$ cat config.mk
export PLATFORM = ihp-sg13g2
export DESIGN_NAME = auto_drive_scheduler_flat
export DESIGN_NICKNAME = d
export VERILOG_FILES = /design/src/rtl/auto_drive_scheduler_if.sv /design/src/rtl/auto_drive_scheduler.sv /design/src/flat_wrapper.sv
export SDC_FILE = /design/constraint.sdc
export NUM_CORES = 1
export LEC_CHECK = 0
export ABC_AREA = 1
export ABC_CLOCK_PERIOD_IN_PS = 1450
export BUFFER_PORTS_ARGS = -buffer_cell sg13g2_buf_1
export CAP_MARGIN = 20
export CORE_ASPECT_RATIO = 1.25
export CORE_MARGIN = 24
export CORE_UTILIZATION = 54
export CTS_CLUSTER_DIAMETER = 120
export DETAILED_ROUTE_END_ITERATION = 7
export PLACE_DENSITY = 0.8
export SETUP_SLACK_MARGIN = 0.3
export SYNTH_ARGS = -nofsm -noshare
export SYNTH_HDL_FRONTEND = slang
export SYNTH_SLANG_ARGS = --single-unit
$ cat constraint.sdc
create_clock -name clk -period 1.45 [get_ports clk]
set_input_delay 0.2175 -clock clk [delete_from_list [all_inputs] [get_ports clk]]
set_output_delay 0.2175 -clock clk [all_outputs]
set_load 0.02 [all_outputs]
$ cat src/rtl/auto_drive_scheduler_if.sv
// Handshake bundle between the autonomous driving scheduler and its surroundings:
// enable and detector inputs, auto_turning busy flag, and the drive/trigger/status outputs.
interface auto_drive_scheduler_if;
    logic       enable;
    logic       detector_front;
    logic       detector_left;
    logic       detector_right;
    logic       is_turning;
    logic       move_forward;
    logic       trigger_turn_left;
    logic       trigger_turn_right;
    logic       trigger_turn_back;
    logic       busy;
    logic [2:0] state;
    logic [7:0] turn_count;

    // Environment side: drives enable, detectors and is_turning, observes the scheduler.
    modport master (
        output enable, detector_front, detector_left, detector_right, is_turning,
        input  move_forward, trigger_turn_left, trigger_turn_right, trigger_turn_back,
        input  busy, state, turn_count
    );

    // Scheduler side.
    modport slave (
        input  enable, detector_front, detector_left, detector_right, is_turning,
        output move_forward, trigger_turn_left, trigger_turn_right, trigger_turn_back,
        output busy, state, turn_count
    );
endinterface

$ cat src/rtl/auto_drive_scheduler.sv
// Autonomous drive sequencer sitting above auto_turning: cruises forward, debounces the
// front detector, settles, picks a turn direction from the side detectors, fires a
// one-cycle trigger, retries until auto_turning acknowledges, then drives straight out
// of the turn before re-arming. All outputs are registered from the next-state values.
module auto_drive_scheduler #(
    parameter int DEBOUNCE     = 5,
    parameter int SETTLE_TICKS = 50,
    parameter int ACK_TIMEOUT  = 8,
    parameter int EXIT_TICKS   = 250
) (
    input  logic                         clk,
    input  logic                         rst_n,
    auto_drive_scheduler_if.slave        bus
);

    typedef enum logic [2:0] {
        S_IDLE      = 3'd0,
        S_CRUISE    = 3'd1,
        S_SETTLE    = 3'd2,
        S_FIRE      = 3'd3,
        S_WAIT_ACK  = 3'd4,
        S_WAIT_DONE = 3'd5,
        S_EXIT      = 3'd6
    } state_e;

    typedef enum logic [1:0] {
        DIR_LEFT  = 2'd0,
        DIR_RIGHT = 2'd1,
        DIR_BACK  = 2'd2
    } dir_e;

    // Terminal counts: a counter holding value N-1 marks the last cycle of an N-cycle phase.
    localparam logic [15:0] DEB_LAST    = 16'(DEBOUNCE - 1);
    localparam logic [15:0] SETTLE_LAST = 16'(SETTLE_TICKS - 1);
    localparam logic [15:0] ACK_LAST    = 16'(ACK_TIMEOUT - 1);
    localparam logic [15:0] EXIT_LAST   = 16'(EXIT_TICKS - 1);

    state_e      state_q, state_d;
    dir_e        dir_q, dir_d;
    logic [15:0] deb_q, deb_d;
    logic [15:0] tick_q, tick_d;
    logic [7:0]  turn_count_q, turn_count_d;
    logic        move_forward_q, move_forward_d;
    logic        trig_left_q, trig_left_d;
    logic        trig_right_q, trig_right_d;
    logic        trig_back_q, trig_back_d;
    logic        busy_q, busy_d;

    // Next-state, counters, direction latch and completed-turn count.
    always_comb begin
        state_d      = state_q;
        dir_d        = dir_q;
        deb_d        = deb_q;
        tick_d       = tick_q;
        turn_count_d = turn_count_q;

        if (!bus.enable) begin
            // Leaving auto mode abandons any turn in progress without counting it.
            state_d = S_IDLE;
            deb_d   = '0;
            tick_d  = '0;
        end else begin
            case (state_q)
                S_IDLE: begin
                    state_d = S_CRUISE;
                    deb_d   = '0;
                    tick_d  = '0;
                end
                S_CRUISE: begin
                    if (bus.detector_front) begin
                        if (deb_q >= DEB_LAST) begin
                            state_d = S_SETTLE;
                            deb_d   = '0;
                            tick_d  = '0;
                        end else begin
                            deb_d = deb_q + 16'd1;
                        end
                    end else begin
                        deb_d = '0;
                    end
                end
                S_SETTLE: begin
                    if (tick_q >= SETTLE_LAST) begin
                        state_d = S_FIRE;
                        tick_d  = '0;
                        // Left has priority; both sides blocked means turn back.
                        if (!bus.detector_left) begin
                            dir_d = DIR_LEFT;
                        end else if (!bus.detector_right) begin
                            dir_d = DIR_RIGHT;
                        end else begin
                            dir_d = DIR_BACK;
                        end
                    end else begin
                        tick_d = tick_q + 16'd1;
                    end
                end
                S_FIRE: begin
                    state_d = S_WAIT_ACK;
                    tick_d  = '0;
                end
                S_WAIT_ACK: begin
                    // An acknowledge arriving on the timeout cycle wins over a re-fire.
                    if (bus.is_turning) begin
                        state_d = S_WAIT_DONE;
                        tick_d  = '0;
                    end else if (tick_q >= ACK_LAST) begin
                        state_d = S_FIRE;
                        tick_d  = '0;
                    end else begin
                        tick_d = tick_q + 16'd1;
                    end
                end
                S_WAIT_DONE: begin
                    if (!bus.is_turning) begin
                        state_d      = S_EXIT;
                        tick_d       = '0;
                        turn_count_d = turn_count_q + 8'd1;
                    end
                end
                S_EXIT: begin
                    // Detectors are ignored here; CRUISE restarts debouncing from zero.
                    if (tick_q >= EXIT_LAST) begin
                        state_d = S_CRUISE;
                        tick_d  = '0;
                        deb_d   = '0;
                    end else begin
                        tick_d = tick_q + 16'd1;
                    end
                end
                default: begin
                    state_d = S_IDLE;
                    deb_d   = '0;
                    tick_d  = '0;
                end
            endcase
        end
    end

    // Registered outputs are decoded from the next state so they line up with state_q.
    always_comb begin
        move_forward_d = (state_d == S_CRUISE) || (state_d == S_EXIT);
        trig_left_d    = (state_d == S_FIRE) && (dir_d == DIR_LEFT);
        trig_right_d   = (state_d == S_FIRE) && (dir_d == DIR_RIGHT);
        trig_back_d    = (state_d == S_FIRE) && (dir_d == DIR_BACK);
        busy_d         = (state_d == S_SETTLE) || (state_d == S_FIRE) ||
                         (state_d == S_WAIT_ACK) || (state_d == S_WAIT_DONE);
    end

    // State, counters and output registers with synchronous active-low reset.
    always_ff @(posedge clk) begin
        if (!rst_n) begin
            state_q        <= S_IDLE;
            dir_q          <= DIR_LEFT;
            deb_q          <= '0;
            tick_q         <= '0;
            turn_count_q   <= '0;
            move_forward_q <= 1'b0;
            trig_left_q    <= 1'b0;
            trig_right_q   <= 1'b0;
            trig_back_q    <= 1'b0;
            busy_q         <= 1'b0;
        end else begin
            state_q        <= state_d;
            dir_q          <= dir_d;
            deb_q          <= deb_d;
            tick_q         <= tick_d;
            turn_count_q   <= turn_count_d;
            move_forward_q <= move_forward_d;
            trig_left_q    <= trig_left_d;
            trig_right_q   <= trig_right_d;
            trig_back_q    <= trig_back_d;
            busy_q         <= busy_d;
        end
    end

    assign bus.state              = state_q;
    assign bus.turn_count         = turn_count_q;
    assign bus.move_forward       = move_forward_q;
    assign bus.trigger_turn_left  = trig_left_q;
    assign bus.trigger_turn_right = trig_right_q;
    assign bus.trigger_turn_back  = trig_back_q;
    assign bus.busy               = busy_q;

endmodule

$ cat src/flat_wrapper.sv
// flat-port wrapper written by rule: the top's interface ports become plain ports
module auto_drive_scheduler_flat 
#(
    parameter int DEBOUNCE     = 5,
    parameter int SETTLE_TICKS = 50,
    parameter int ACK_TIMEOUT  = 8,
    parameter int EXIT_TICKS   = 250
)
  (clk, rst_n, bus_enable, bus_detector_front, bus_detector_left, bus_detector_right, bus_is_turning, bus_move_forward, bus_trigger_turn_left, bus_trigger_turn_right, bus_trigger_turn_back, bus_busy, bus_state, bus_turn_count);
  auto_drive_scheduler_if bus_i ();
  input  logic clk;
  input  logic rst_n;
  input wire logic [$bits(bus_i.enable)-1:0] bus_enable;
  input wire logic [$bits(bus_i.detector_front)-1:0] bus_detector_front;
  input wire logic [$bits(bus_i.detector_left)-1:0] bus_detector_left;
  input wire logic [$bits(bus_i.detector_right)-1:0] bus_detector_right;
  input wire logic [$bits(bus_i.is_turning)-1:0] bus_is_turning;
  output wire logic [$bits(bus_i.move_forward)-1:0] bus_move_forward;
  output wire logic [$bits(bus_i.trigger_turn_left)-1:0] bus_trigger_turn_left;
  output wire logic [$bits(bus_i.trigger_turn_right)-1:0] bus_trigger_turn_right;
  output wire logic [$bits(bus_i.trigger_turn_back)-1:0] bus_trigger_turn_back;
  output wire logic [$bits(bus_i.busy)-1:0] bus_busy;
  output wire logic [$bits(bus_i.state)-1:0] bus_state;
  output wire logic [$bits(bus_i.turn_count)-1:0] bus_turn_count;
  assign bus_i.enable = bus_enable;
  assign bus_i.detector_front = bus_detector_front;
  assign bus_i.detector_left = bus_detector_left;
  assign bus_i.detector_right = bus_detector_right;
  assign bus_i.is_turning = bus_is_turning;
  assign bus_move_forward = bus_i.move_forward;
  assign bus_trigger_turn_left = bus_i.trigger_turn_left;
  assign bus_trigger_turn_right = bus_i.trigger_turn_right;
  assign bus_trigger_turn_back = bus_i.trigger_turn_back;
  assign bus_busy = bus_i.busy;
  assign bus_state = bus_i.state;
  assign bus_turn_count = bus_i.turn_count;
  auto_drive_scheduler #(.DEBOUNCE(DEBOUNCE), .SETTLE_TICKS(SETTLE_TICKS), .ACK_TIMEOUT(ACK_TIMEOUT), .EXIT_TICKS(EXIT_TICKS)) u_core (.clk(clk), .rst_n(rst_n), .bus(bus_i));
endmodule
==> results of run 1 <==
==> power breakdown <==
| group | switching [uW] | total, uW | internal (uW) |
|---|---|---|---|
| Clock | 189 | 422 | 232 |
| Sequential | 2.02 | 1090 | 1090 |
| Combinational | 36.9 | 52.3 | 15.4 |
==> through the flow <==
stage	utilization [%]	worst slack (ns)	hold WS, ns
after CTS	66.6	0.285	0.215
after detailed placement	63.6	0.244	0.309
after global placement	63.6	0.231	0.303
after global routing	71.0	0.156	0.219
final	71.0	0.285	0.224
after floorplan	-	0.328	0.288
==> final cells by class <==
cell class / count / area [sq um] / share of cell area (%)
clock inverters: 3 / 16.3 / 0.437
tie cells: 29 / 210 / 5.63
multi-input cells: 158 / 1430 / 38.4
repair buffers: 42 / 321 / 8.60
clock buffers: 9 / 131 / 3.50
flip-flops and latches: 29 / 1440 / 38.5
inverters: 31 / 185 / 4.95
==> sequential cells by signal, indices dropped and copies added (netlist names) <==
register / cells
u_core.bus.busy: 1
u_core.bus.move_forward: 1
u_core.deb_q: 3
u_core.tick_q: 8
u_core.bus.trigger_turn_back: 1
u_core.bus.trigger_turn_left: 1
u_core.bus.state: 3
u_core.bus.turn_count: 8
u_core.dir_q: 2
u_core.bus.trigger_turn_right: 1
==> cell families (layout without fill, tap and decap cells) <==
| family | Yosys count | count (layout) |
|---|---|---|
| compound gates | 15 | 15 |
| simple gates | 139 | 139 |
| other cells | 1 | 29 |
| buf+inv | 32 | 85 |
| flops | 29 | 29 |
| xor+xnor | 4 | 4 |
==> worst max-delay path: cells and delay by family (launching register included) <==
kind          cells  cell delay, ns
simple gates      7            0.69
flops             1            0.22
buf+inv           2            0.14
==> routing by layer <==
metal | track usage [%] | share of wire [%] | routed length (um) | vias to the layer above
Metal1 | - | - | - | 848
Metal2 | 13.4 | 60 | 3210 | 657
Metal3 | 7.61 | 37 | 1990 | 42
Metal4 | 0 | 3.1 | 168 | 0
Metal5 | 0 | 0 | 0 | -
==> final timing paths <==
| kind | startpoint | to |
|---|---|---|
| setup / recovery | u_core.bus.state[0]$_SDFF_PN0_ | u_core.bus.turn_count[6]$_SDFFE_PN0P_ |
| setup reg to reg | u_core.bus.state[0]$_SDFF_PN0_ | u_core.bus.turn_count[6]$_SDFFE_PN0P_ |
| hold / removal | rst_n | u_core.bus.move_forward$_SDFF_PN0_ |
| hold reg to reg | u_core.tick_q[5]$_SDFFE_PN0P_ | u_core.tick_q[5]$_SDFFE_PN0P_ |
==> cell usage in the layout (no fill, tap or decap), drive strengths merged <==
master  count
tiehi      29
nand2b      5
o21ai       1
and2        2
nor2       40
nor2b       9
and3        1
nor3       18
nand2      41
xnor2       3
dfrbpq     29
inv        34
nand3      21
nand4       1
a21oi      12
xor2        1
nand3b      1
a22oi       2
buf        51
==> repair_timing <==
action	4_1_cts	5_1_grt
hold buffers	0	0
endpoints found under the setup margin	7	22
gates cloned	0	0
pin swaps	2	17
setup buffers	1	17
resized for setup	3	32
endpoints found under the hold margin	0	0
==> metrics.yaml, run 1 <==
floorplan:
  core_sq_um: 5260
  ios: 23
  design.die.area_sq_um: 15000
  die_h_um: 131
  die_w_um: 114
  tap_cells: 0
  rows: 21
  initial_core_util_pct: 56.5
yosys:
  synth_seq_cells: 29
  yosysTopAreaCell: "dfrbpq_1"
  netlist.area_leader.share_pct: 47.8
  synth_mux_area_share_pct: 0
  synth_area_sq_um: 2970
  synth_compound_area_share_pct: 4.70
  synthTopCellsByArea: "dfrbpq_1, nand2_1, nor2_1"
  ys_warn_count: 1
  synthCells: 220
  synth_xor_area_share_pct: 1.95
  ys_seq_area_share_pct: 47.8
  synth-simple-area-share_pct: 39.1
  synth_common_cells: "nand2_1, nor2_1, dfrbpq_1, inv_1, nand3_1"
  synthFlopType: "dfrbpq_1"
  synthMostInstantiatedCell: "nand2_1"
  synth_area_per_cell_sq_um: 13.5
  yosysUniqueCellTypes: 24
  synth_comb_area_leader: "simple AND/OR/NAND/NOR gates"
timing:
  setup_viol: 0
  fmax_ghz: 0.858
  tightest_slew_ns: 0.182
  hold_viol_final: 0
  fin_tns_setup_ns: 0
  grt_setup_unrepaired: "true"
  finalCriticalPeriod_ns: 1.17
  drv_fanout: 0
  finalMaxSlewViolations: 0
  slew_headroom_pct: 92.7
  finalCritPeriodShare_pct: 80.4
  fin_skew_ns: 0.00397
worst_setup_path:
  cpMaxStageDelayCell: "dfrbpq_2"
  crit_arrival_ns: 1.26
  cp-start-kind: "flip-flop"
  path_class: "reg2reg"
  cp-end-kind: "flip-flop"
  required_ns: 1.54
  rr_worst_depth: 9
  cp_cell_sequence: "inv_4 > nor2_2 > nand3_1 > nor2_2 > nand2_2 > nor3_2 > buf_1 > and3_1 > nor3_2"
  crit_fanout: 4
  r2r_slack_ns: 0.28
  cp_slowest_stage_delay_ns: 0.22
global_routing:
  grt_use_total_pct: 5.11
  first_global_vias: 1507
  grt_max_degree: 9
  antenna_found_initial: 0
  grt_overflow_total: 0
  grt_pass1_wl_mm: 8.45
detailed_routing:
  routed_wl_mm: 5.38
  post_drt_wl_per_cell_um: 17.9
  drc: 0
  dr.pass1.iters: 4
  ant_nets: 0
  vias: 1547
  via_per_inst: 5.14
  drt_iter0_markers: 84
clocking:
  clockBufferDepth: 2
  cts_inserted_buffers: 9
  clkTransAtPathRegs_ns: 0.04
  cts_tree: "built"
  clock_latency_ns: 0.21
  numClockSinks: 29
  cts_root_buf: "buf_4"
  htree_num_levels: 3
cells_and_area:
  antennaDiodeCount: 0
  drive_gt1_share_pct: 17.3
  final_cell_count_no_fill: 301
  nFillCells: 270
  syn2layout_area_growth_pct: 25.7
  design_area_sq_um: 3740
  fin_nets: 307
min_path:
  hold_path.class: "in2reg"
  hold_depth: 3
run_status:
  status: "finished clean"
placement:
  placedCellCount: 271
  place_area_sq_um: 3340
  gp_congestion: 0.463
  dp_hpwl_mm: 3.86
  io_buffers: 22
pwr:
  p_per_area_nw_per_um2: 418
  irDropWorstVdd_uv: 4720
  leakagePower_uw: 0.109
  fin_total_pwr_uw: 1560
job:
  drv_cap: 0
No activity file was read; power rests on OpenSTA's default activity.
==> inputs of run 2 (changes only) <==
--- a/config.mk
+++ b/config.mk
@@ -5,16 +5,16 @@
 export SDC_FILE = /design/constraint.sdc
 export NUM_CORES = 1
 export LEC_CHECK = 0
-export ABC_AREA = 1
-export ABC_CLOCK_PERIOD_IN_PS = 1450
+export ABC_AREA = 0
+export ABC_CLOCK_PERIOD_IN_PS = 1000
 export BUFFER_PORTS_ARGS = -buffer_cell sg13g2_buf_1
 export CAP_MARGIN = 20
 export CORE_ASPECT_RATIO = 1.25
 export CORE_MARGIN = 24
-export CORE_UTILIZATION = 54
+export CORE_UTILIZATION = 49
 export CTS_CLUSTER_DIAMETER = 120
 export DETAILED_ROUTE_END_ITERATION = 7
-export PLACE_DENSITY = 0.8
+export PLACE_DENSITY = 0.76
 export SETUP_SLACK_MARGIN = 0.3
 export SYNTH_ARGS = -nofsm -noshare
 export SYNTH_HDL_FRONTEND = slang
==> constraint.sdc (replaced) <==
create_clock -name clk -period 1 [get_ports clk]
set_input_delay 0.15 -clock clk [delete_from_list [all_inputs] [get_ports clk]]
set_output_delay 0.15 -clock clk [all_outputs]
set_load 0.02 [all_outputs]
==> metrics.yaml, run 2 <==
placement:
  place_area_sq_um: 3740  # was 3340 sq um
  pre_cts_slack_ns: -0.152  # was 0.244 ns
  dp_hpwl_mm: 4.56  # was 3.86 mm
  io_buffers: 22  # unchanged
  placedCellCount: 281  # was 271
  gp_congestion: 0.483  # was 0.463
yosys:
  synth_seq_cells: 29  # unchanged
  synthFlopType: "dfrbpq_1"  # unchanged
  netlist.area_leader.share_pct: 47.0  # was 47.8%
  synthCells: 185  # was 220
  synth_area_sq_um: 3020  # was 2970 sq um
  yosysUniqueCellTypes: 34  # was 24
  yosysTopAreaCell: "dfrbpq_1"  # unchanged
  synthTopCellsByArea: "dfrbpq_1, o21ai_1, and2_1"  # was dfrbpq_1, nand2_1, nor2_1
  ys_warn_count: 1  # unchanged
  ys_seq_area_share_pct: 47.0  # was 47.8%
  synth_common_cells: "dfrbpq_1, o21ai_1, nor2_1"  # was nand2_1, nor2_1, dfrbpq_1, inv_1, nand3_1
  synth_area_per_cell_sq_um: 16.3  # was 13.5 sq um
  synthMostInstantiatedCell: "dfrbpq_1"  # was nand2_1
run_status:
  status: "complete, but fails checks"  # was finished clean
  violations: "negative setup slack"
global_routing:
  grt_use_total_pct: 6.04  # was 5.11%
  grt_overflow_total: 0  # unchanged
  antenna_found_initial: 0  # unchanged
  grt_max_degree: 9  # unchanged
  grt_pass1_wl_mm: 10.4  # was 8.45 mm
  first_global_vias: 1660  # was 1507
detailed_routing:
  drc: 0  # unchanged
  vias: 1720  # was 1547
  drt_iter0_markers: 166  # was 84
  wl_metal3_mm: 2.54  # was 1.99 mm
  dr.pass1.iters: 4  # unchanged
  ant_nets: 0  # unchanged
  wl_metal4_um: 264  # was 168 um
  metal2Wirelength_mm: 4.00  # was 3.21 mm
  post_drt_wl_per_cell_um: 21.6  # was 17.9 um
  via_per_inst: 5.46  # was 5.14
  routed_wl_mm: 6.80  # was 5.38 mm
worst_setup_path:
  crit_fanout: 4  # unchanged
  rr_worst_depth: 5  # was 9
  crit_buf_inv: 0  # was 2
  cp-start-kind: "flip-flop"  # unchanged
  required_ns: 1.09  # was 1.54 ns
  path_class: "reg2reg"  # unchanged
  cp_cell_sequence: "or4_1 > or3_1 > a221oi_1 > nand3_1 > o21ai_1"  # was inv_4 > nor2_2 > nand3_1 > nor2_2 > nand2_2 > nor3_2 > buf_1 > and3_1 > nor3_2
  cp_slowest_stage_delay_ns: 0.23  # was 0.22 ns
  cpMaxStageDelayCell: "a221oi_1"  # was dfrbpq_2
  cp-end-kind: "flip-flop"  # unchanged
  crit_arrival_ns: 1.28  # was 1.26 ns
  rr_startpoint: "u_core.tick_q[4]$_SDFFE_PN0P_"  # was u_core.bus.state[0]$_SDFF_PN0_
  crit_family: "simple AND/OR/NAND/NOR gates"  # unchanged
  r2r_slack_ns: -0.19  # was 0.28 ns
  r2r-end: "u_core.bus.move_forward$_SDFF_PN0_"  # was u_core.bus.turn_count[6]$_SDFFE_PN0P_
pwr:
  sw_frac_of_total_pct: 15.4  # was 14.6%
  switchingPower_uw: 359  # was 228 uW
  p_per_area_nw_per_um2: 517  # was 418 nW/um^2
  leakagePower_uw: 0.118  # was 0.109 uW
  seqPwrFrac_pct: 67.7  # was 69.7%
  p_clk_share_pct: 28.2  # was 27.0%
  p_int_uw: 1970  # was 1330 uW
  irDropWorstVdd_uv: 6280  # was 4720 uV
  p_comb_share_pct: 4.1  # was 3.3%
floorplan:
  ios: 23  # unchanged
  die_w_um: 118  # was 114 um
  rows: 22  # was 21
  initial_core_util_pct: 51.9  # was 56.5%
  die_h_um: 136  # was 131 um
  core_sq_um: 5830  # was 5260 sq um
  tap_cells: 0  # unchanged
  design.die.area_sq_um: 16100  # was 15000 sq um
cells_and_area:
  final_common_cell: "buf_1"  # unchanged
  antennaDiodeCount: 0  # unchanged
  drive_gt1_share_pct: 30.2  # was 17.3%
  design_area_sq_um: 4520  # was 3740 sq um
  final_cell_count_no_fill: 315  # was 301
  fin_nets: 319  # was 307
  syn2layout_area_growth_pct: 49.4  # was 25.7%
  nFillCells: 245  # was 270
  postLayoutCoreUtil_pct: 77.5  # was 71.0%
  most-common-layout-cells: "buf_1, tiehi, dfrbpq_2, buf_2, o21ai_1"  # was buf_1, nand2_1, inv_1, tiehi, nor2_1
timing:
  hold_viol_final: 0  # unchanged
  grt_setup_unrepaired: "true"  # unchanged
  finalCriticalPeriod_ns: 1.19  # was 1.17 ns
  finalMaxSlewViolations: 0  # unchanged
  tightest_slew_ns: 0.264  # was 0.182 ns
  fin_tns_setup_ns: -2.70  # was 0 ns
  setup_slack_ns: -0.194  # was 0.285 ns
  slew_headroom_pct: 89.5  # was 92.7%
  fin_skew_ns: 0.00834  # was 0.00397 ns
  finalCritPeriodShare_pct: 119  # was 80.4%
  fmax_ghz: 0.838  # was 0.858 GHz
  drv_fanout: 0  # unchanged
  setup_viol: 28  # was 0
min_path:
  min_to: "u_core.bus.turn_count[1]$_SDFFE_PN0P_"  # was u_core.bus.move_forward$_SDFF_PN0_
  hold_path.class: "in2reg"  # unchanged
  min-delay-start: "rst_n"  # unchanged
  hold_depth: 2  # was 3
job:
  drv_cap: 0  # unchanged
clocking:
  clockBufferDepth: 2  # unchanged
  cts_root_buf: "buf_4"  # unchanged
  hold_buffers: 0  # unchanged
  cts_tree: "built"  # unchanged
  cts_inserted_buffers: 9  # unchanged
  htree_num_levels: 3  # unchanged
  clkTransAtPathRegs_ns: 0.04  # about the same
  clock_latency_ns: 0.22  # was 0.21 ns
  numClockSinks: 29  # unchanged
-- run 2: cell types whose count changed after synthesis, moves of 11 or more --
cell / before / now
nand3_1: 21 / 6
nor2_1: 37 / 14
and2_1: 2 / 13
inv_1: 29 / 7
o21ai_1: 1 / 15
nand2_1: 39 / 13
-- run 2: through the flow --
step	total power, uW	hold WS (ns)
after detailed placement	1670	0.295
after global routing	2420	0.138
after global placement	1670	0.290
after CTS	2330	0.118
final	2330	0.154
after floorplan	1650	0.276
-- run 2: layout make-up --
cell class                      instances  area (sq um)  share of cell area, %
Inverter                                7          39.9                  0.884
Clock buffer                           11           145                   3.21
Tie cell                               29           210                   4.66
Clock inverter                          3          16.3                  0.362
Multi-Input combinational cell        140          1600                   35.5
Sequential cell                        29          1450                   32.2
Timing Repair Buffer                   96          1050                   23.2
-- run 2: power groups by stage --
| stage | Clock, uW | Sequential, uW | Combinational (uW) |
|---|---|---|---|
| 6_report | 657 | 1580 | 96.7 |
| 5_1_grt | 737 | 1580 | 106 |
| 4_1_cts | 668 | 1580 | 88.2 |
| 3_5_place_dp | 0 | 1590 | 78.2 |
| 3_3_place_gp | 0 | 1590 | 76.4 |
| 2_1_floorplan | 0 | 1600 | 50.0 |
-- run 2: worst max-delay path by stage --
stage	from	end	slack [ns]	depth (start not counted)
global route	u_core.tick_q[4]$_SDFFE_PN0P_	u_core.bus.move_forward$_SDFF_PN0_	-0.23	5
global placement	u_core.tick_q[4]$_SDFFE_PN0P_	u_core.bus.trigger_turn_left$_SDFF_PN0_	-0.13	5
detailed placement	u_core.tick_q[4]$_SDFFE_PN0P_	u_core.bus.trigger_turn_right$_SDFF_PN0_	-0.15	5
CTS	u_core.tick_q[4]$_SDFFE_PN0P_	u_core.bus.trigger_turn_right$_SDFF_PN0_	-0.14	5
finish	u_core.tick_q[4]$_SDFFE_PN0P_	u_core.bus.move_forward$_SDFF_PN0_	-0.19	5
floorplan	u_core.tick_q[4]$_SDFFE_PN0P_	u_core.bus.trigger_turn_left$_SDFF_PN0_	-0.08	5
-- run 2: what timing repair did --
action                                  4_1_cts  5_1_grt
pin swaps                                    19       21
endpoints found under the setup margin       40       43
endpoints found under the hold margin         0        0
resized for setup                            46       33
setup buffers                                13        7
-- run 2: cell families after synthesis --
family                    Yosys count  share of synthesized area, %
xor gates and xnor gates           12                          5.76
and+or+nand+nor                    98                          32.4
buffers and inverters              15                          4.50
DFF                                29                          47.0
other                               1                         0.240
AOI/OAI and AO/OA                  27                          8.34
muxes                               3                          1.80
-- run 2: per-layer routing --
layer,vias up,part of all wire [%],track usage (%)
Metal1,895,-,-
Metal2,767,59,17.0
Metal3,58,37,8.13
Metal4,0,3.9,0.300
Metal5,-,0,0
